$ cat src/rtl/fifo_wr_arb_if.sv
// Requester-side and FIFO-write-side signals of the write-port arbiter.
// The master modport is the arbiter; the slave modport is the requesters and FIFO together.
interface fifo_wr_arb_if #(
  parameter int NREQ  = 4,
  parameter int DSIZE = 8
);
  localparam int IDW = $clog2(NREQ);

  logic [NREQ-1:0]       req_valid;
  logic [NREQ*DSIZE-1:0] req_data;
  logic [NREQ-1:0]       req_last;
  logic [NREQ-1:0]       req_ready;
  logic                  wfull;
  logic                  winc;
  logic [DSIZE-1:0]      wdata;
  logic                  gnt_valid;
  logic [IDW-1:0]        gnt_id;

  modport master (
    input  req_valid, req_data, req_last, wfull,
    output req_ready, winc, wdata, gnt_valid, gnt_id
  );

  modport slave (
    output req_valid, req_data, req_last, wfull,
    input  req_ready, winc, wdata, gnt_valid, gnt_id
  );
endinterface

$ cat src/rtl/fifo_wr_arb.sv
// Round-robin burst arbiter that gives NREQ requesters exclusive use of a FIFO write port.
// A grant lasts until the granted requester's last beat or MAXBEATS beats, then one IDLE cycle follows.
module fifo_wr_arb #(
  parameter int NREQ     = 4,
  parameter int DSIZE    = 8,
  parameter int MAXBEATS = 16
) (
  input  logic          wclk,
  input  logic          wrst,
  fifo_wr_arb_if.master bus
);
  localparam int IDW = $clog2(NREQ);
  localparam int BW  = (MAXBEATS > 1) ? $clog2(MAXBEATS) : 1;

  typedef enum logic {IDLE, BURST} state_t;

  state_t         state_q, state_d;
  logic [IDW-1:0] gnt_id_q, gnt_id_d;
  logic [IDW-1:0] last_id_q, last_id_d;
  logic [BW-1:0]  beat_q, beat_d;

  logic           pick_found;
  logic [IDW-1:0] pick_id;
  logic [IDW-1:0] idx;
  logic           port_open;
  logic           winc_w;
  logic           release_w;

  // Descending scan so the smallest offset from last_id wins; IDW-bit adds wrap mod NREQ.
  always_comb begin
    pick_found = 1'b0;
    pick_id    = '0;
    idx        = '0;
    for (int k = NREQ; k >= 1; k--) begin
      idx = last_id_q + IDW'(k);
      if (bus.req_valid[idx]) begin
        pick_found = 1'b1;
        pick_id    = idx;
      end
    end
  end

  assign port_open = (state_q == BURST) && !bus.wfull;
  assign winc_w    = port_open && bus.req_valid[gnt_id_q];
  assign release_w = winc_w && (bus.req_last[gnt_id_q] || (beat_q == BW'(MAXBEATS - 1)));

  always_comb begin
    state_d   = state_q;
    gnt_id_d  = gnt_id_q;
    last_id_d = last_id_q;
    beat_d    = beat_q;
    case (state_q)
      IDLE: begin
        if (pick_found) begin
          state_d  = BURST;
          gnt_id_d = pick_id;
          beat_d   = '0;
        end
      end
      BURST: begin
        if (release_w) begin
          state_d   = IDLE;
          last_id_d = gnt_id_q;
        end else if (winc_w) begin
          beat_d = beat_q + BW'(1);
        end
      end
      default: state_d = IDLE;
    endcase
  end

  always_ff @(posedge wclk or posedge wrst) begin
    if (wrst) begin
      state_q   <= IDLE;
      gnt_id_q  <= '0;
      last_id_q <= IDW'(NREQ - 1);
      beat_q    <= '0;
    end else begin
      state_q   <= state_d;
      gnt_id_q  <= gnt_id_d;
      last_id_q <= last_id_d;
      beat_q    <= beat_d;
    end
  end

  assign bus.gnt_valid = (state_q == BURST);
  assign bus.gnt_id    = gnt_id_q;
  assign bus.req_ready = port_open ? (NREQ'(1) << gnt_id_q) : '0;
  assign bus.winc      = winc_w;
  assign bus.wdata     = (state_q == BURST) ? bus.req_data[gnt_id_q*DSIZE +: DSIZE] : '0;

endmodule
$ cat src/flat_wrapper.sv
// flat-port wrapper written by rule: the top's interface ports become plain ports
module fifo_wr_arb_flat 
#(
  parameter int NREQ     = 4,
  parameter int DSIZE    = 8,
  parameter int MAXBEATS = 16
)
  (wclk, wrst, bus_req_valid, bus_req_data, bus_req_last, bus_wfull, bus_req_ready, bus_winc, bus_wdata, bus_gnt_valid, bus_gnt_id);
  fifo_wr_arb_if #(.NREQ(NREQ), .DSIZE(DSIZE)) bus_i ();
  input  logic wclk;
  input  logic wrst;
  input wire logic [$bits(bus_i.req_valid)-1:0] bus_req_valid;
  input wire logic [$bits(bus_i.req_data)-1:0] bus_req_data;
  input wire logic [$bits(bus_i.req_last)-1:0] bus_req_last;
  input wire logic [$bits(bus_i.wfull)-1:0] bus_wfull;
  output wire logic [$bits(bus_i.req_ready)-1:0] bus_req_ready;
  output wire logic [$bits(bus_i.winc)-1:0] bus_winc;
  output wire logic [$bits(bus_i.wdata)-1:0] bus_wdata;
  output wire logic [$bits(bus_i.gnt_valid)-1:0] bus_gnt_valid;
  output wire logic [$bits(bus_i.gnt_id)-1:0] bus_gnt_id;
  assign bus_i.req_valid = bus_req_valid;
  assign bus_i.req_data = bus_req_data;
  assign bus_i.req_last = bus_req_last;
  assign bus_i.wfull = bus_wfull;
  assign bus_req_ready = bus_i.req_ready;
  assign bus_winc = bus_i.winc;
  assign bus_wdata = bus_i.wdata;
  assign bus_gnt_valid = bus_i.gnt_valid;
  assign bus_gnt_id = bus_i.gnt_id;
  fifo_wr_arb #(.NREQ(NREQ), .DSIZE(DSIZE), .MAXBEATS(MAXBEATS)) u_core (.wclk(wclk), .wrst(wrst), .bus(bus_i));
endmodule
$ cat config.mk
export PLATFORM = asap7
export DESIGN_NAME = fifo_wr_arb_flat
export DESIGN_NICKNAME = d
export VERILOG_FILES = /design/src/rtl/fifo_wr_arb_if.sv /design/src/rtl/fifo_wr_arb.sv /design/src/flat_wrapper.sv
export SDC_FILE = /design/constraint.sdc
export NUM_CORES = 1
export LEC_CHECK = 0
export ABC_AREA = 1
export BUFFER_PORTS_ARGS = -buffer_cell BUFx4_ASAP7_75t_R
export CELL_PAD_IN_SITES_DETAIL_PLACEMENT = 1
export CELL_PAD_IN_SITES_GLOBAL_PLACEMENT = 1
export CORE_ASPECT_RATIO = 1.5
export CORE_MARGIN = 2
export CORE_UTILIZATION = 37
export CORNER = BC
export CTS_BUF_LIST = BUFx16f_ASAP7_75t_R
export DETAILED_ROUTE_END_ITERATION = 10
export HOLD_SLACK_MARGIN = 15.0
export PLACE_DENSITY = 0.9
export RECOVER_POWER = 100
export SKIP_LAST_GASP = 1
export SYNTH_ARGS = -nofsm -noshare
export SYNTH_HDL_FRONTEND = slang
export SYNTH_SLANG_ARGS = --single-unit
$ cat constraint.sdc
# times in ps, capacitances in fF
create_clock -name wclk -period 260 [get_ports wclk]
set_clock_uncertainty 10 [all_clocks]
set_input_delay 52 -clock wclk [delete_from_list [all_inputs] [get_ports wclk]]
set_output_delay 52 -clock wclk [all_outputs]
set_load 10 [all_outputs]
==> results.cfg <==
[timing]
setup_viol = 0
clock.fmax_mhz = 3940
rsz0062_at_grt = no
period_needed_ps = 254
final.setup.worst_slack_ps = 6.45
slew_violations = 0
finalSetupTns_ps = 0
period_share = 0.975
maxSlewHeadroom = 0.734
worst_slew_pin_slew_ps = 85.1
final_hold_viol_count = 0

[route]
via_count = 1710
ant_nets = 0
drtIter0Drc = 5
drt-total-wl_um = 578
wl_m4_um = 44
dr.pass1.iters = 2
routed_via_density = 5.66
route.m3.wl_um = 297
wl_per_cell_um = 1.91
drc = 0
m2_length_um = 176

[setup_path]
start_kind = flip-flop
required_ps = 198
path_max_fanout = 9
arrival_ps = 192
criticalPathCategory = reg -> out
cp-end-kind = output port

[power_and_ir_drop]
pwr-share-clk = 0.129
switching_share = 0.532
netSwitchingPower_w = 0.000555
comb_power_share = 0.763
power.internal_w = 0.000488
ir_drop_mv = 15.6
cellPowerDensity_nw_per_um2 = 37200
power_frac_seq = 0.108
p_leak_nw = 16.1

[synthesis]
synth-xor-area-share = 0.0164
ys_seq_elements = 9
synthSimpleGateAreaFrac = 0.361
synth_fa_ha_area_frac = 0
synth-compound-area-share = 0.332
yosysUniqueCellTypes = 27
synth_comb_area_leader = simple AND/OR/NAND/NOR gates
syn_avg_cell_area_um2 = 0.116
ys_seq_area_frac = 0.175
syn_inst = 169
yosysWarnings = 1
netlist_area_um2 = 19.5

[cts]
cts_tree = built
cts-root-buf = BUFx16f
htree_levels = 1
insertion_delay_ps = 27
clock_sinks = 9
cts_inserted_buffers = 3
cts_hold_buffers = 0
clockBufferDepth = 2
cts.reportedPaths.clkPinSlew_ps = 6

[floorplan]
initial_core_util = 0.387
coreArea_um2 = 50.4
io_pins = 59
die_h_um = 12.9
dieArea_um2 = 128
die_w_um = 9.93
num_rows = 32

[finish]
final_area_um2 = 28.0
drive_gt1_frac = 0.391
antenna-diode-count = 0
layout.nets = 282
area_delta_synth_final_pct = 43.4

[place]
hpwl_um = 496
pre_cts_ws_ps = 19.5
io_buffers = 58
place_congestion = 0.504
dpl_cell_area_um2 = 27.2

[flow_run]
cap_violations = 0

[grt]
track_usage = 0.0565
grtUsagem3 = 0.122
grt_util_m2 = 0.0961
top_usage_layer = M3
grt_pass1_vias = 1830
grt_first_pass_wirelength_um = 922
m4_usage = 0.0186
grt.overflow.total = 0
grt_max_degree = 18

[status]
status = finished, final reports clean

[worst_hold_path]
hold_path.class = in -> async
per-stage QoR:
stage | hold WS [ps] | total power [W] | util | cells
after floorplan | 39.5 | 0.000787 | - | 177
after global placement | 44.4 | 0.000912 | 0.539 | 297
after detailed placement | 44.8 | 0.000920 | 0.539 | 297
after CTS | 33.2 | 0.00106 | 0.562 | 302
after global routing | 34.9 | 0.00108 | 0.556 | 302
final | 32.9 | 0.00104 | 0.556 | 302
area by class of cell:
| cell class | count | area [µm²] |
|---|---|---|
| clock buffers | 3 | 0.962 |
| clock inverters | 1 | 0.0437 |
| fillers | 401 | 22.4 |
| inverters | 24 | 1.40 |
| multi-input cells | 130 | 13.7 |
| flip-flops and latches | 9 | 3.41 |
| well taps | 64 | 1.87 |
| tie cells | 9 | 0.394 |
| repair buffers | 62 | 6.20 |
kinds of logic (layout without fill, tap and decap cells):
kind of cell	after synthesis	in the layout
buffers and inverters	29	90
AO/OA/AOI/OAI	55	55
flip-flops	9	9
other	1	9
XOR/XNOR	2	2
AND/OR/NAND/NOR	73	73
worst max-delay path, cell delays in order (launching register included):
cell and delay [ps]:
DFFASRHQNx1 41, BUFx6f 22, NAND2x1 16, INVx1 18, AO22x1 23, OA21x2 17, BUFx4 25
per-layer routing:
metal | share of wire | vias up
M6 | 0 | 0
M7 | 0 | -
M4 | 0.076 | 40
M3 | 0.51 | 78
M5 | 0.10 | 0
M1 | - | 686
M2 | 0.30 | 906
layout by cell type, fill, tap and decap left out, types with 2 or more instances in the layout:
| cell type | count |
|---|---|
| NAND2x1 | 39 |
| NAND3x1 | 4 |
| BUFx2 | 7 |
| BUFx16f | 3 |
| AOI21x1 | 9 |
| INVx1 | 18 |
| AND3x1 | 3 |
| NOR2x1 | 20 |
| INVx2 | 4 |
| AND2x2 | 3 |
| AO22x1 | 17 |
| BUFx6f | 2 |
| TIEHIx1 | 9 |
| DFFASRHQNx1 | 9 |
| OA21x2 | 13 |
| BUFx4 | 52 |
| OAI21x1 | 14 |
| NAND2x2 | 3 |
registers in the layout, summed over array words and instances (netlist names):
signal                count
u_core.bus.gnt_id         2
u_core.beat_q             4
u_core.bus.gnt_valid      1
u_core.last_id_q          2
timing repair:
item	in CTS	in global routing
setup endpoints to repair	8	8
resized for setup	0	2
setup buffers	1	0
pin swaps	0	0
Yosys cell counts:
library cell   n  area share
NAND2x1       38        0.17
INVx1         19       0.043
NOR2x1        19       0.085
AO22x1        17        0.11
OAI21x1       14       0.084
OA21x2        13       0.068
AOI21x1        9       0.054
DFFASRHQNx1    9        0.17
NAND2x2        4       0.030
NAND3x1        4       0.033
AND2x2         3       0.013
AND3x1         3       0.013
BUFx12f        2       0.027
INVx2          2      0.0060
AO21x1         1      0.0045
BUFx2          1      0.0037
BUFx4f         1      0.0060
BUFx6f         1      0.0075
INVx11         1      0.0097
INVx4          1      0.0045
INVx8          1      0.0075
NOR2x2         1      0.0075
NOR3x1         1      0.0082
OAI22x1        1      0.0075
TIEHIx1        1      0.0022
XNOR2x2        1      0.0082
XOR2x2         1      0.0082
worst paths after layout:
kind	startpoint	endpoint	slack (ps)	depth (start not counted)
min reg2reg	u_core.beat_q[3]	u_core.beat_q[3]	45	3
max	u_core.bus.gnt_id[0]	bus_wdata[1]	6	6
max reg2reg	u_core.last_id_q[0]	u_core.beat_q[2]	17	9
min	wrst	u_core.beat_q[0]	33	2
max in group asynchronous	wrst	u_core.last_id_q[0]	176	2
min in group wclk	u_core.beat_q[3]	u_core.beat_q[3]	45	3
power by group through the flow:
stage	sequential, W	combinational [W]	clock (W)
after floorplan	0.000111	0.000677	0
after global placement	0.000120	0.000792	0
after detailed placement	0.000121	0.000799	0
after CTS	0.000113	0.000815	0.000135
after global routing	0.000114	0.000828	0.000138
final	0.000112	0.000796	0.000134
Power figures use the tool's default switching activity.
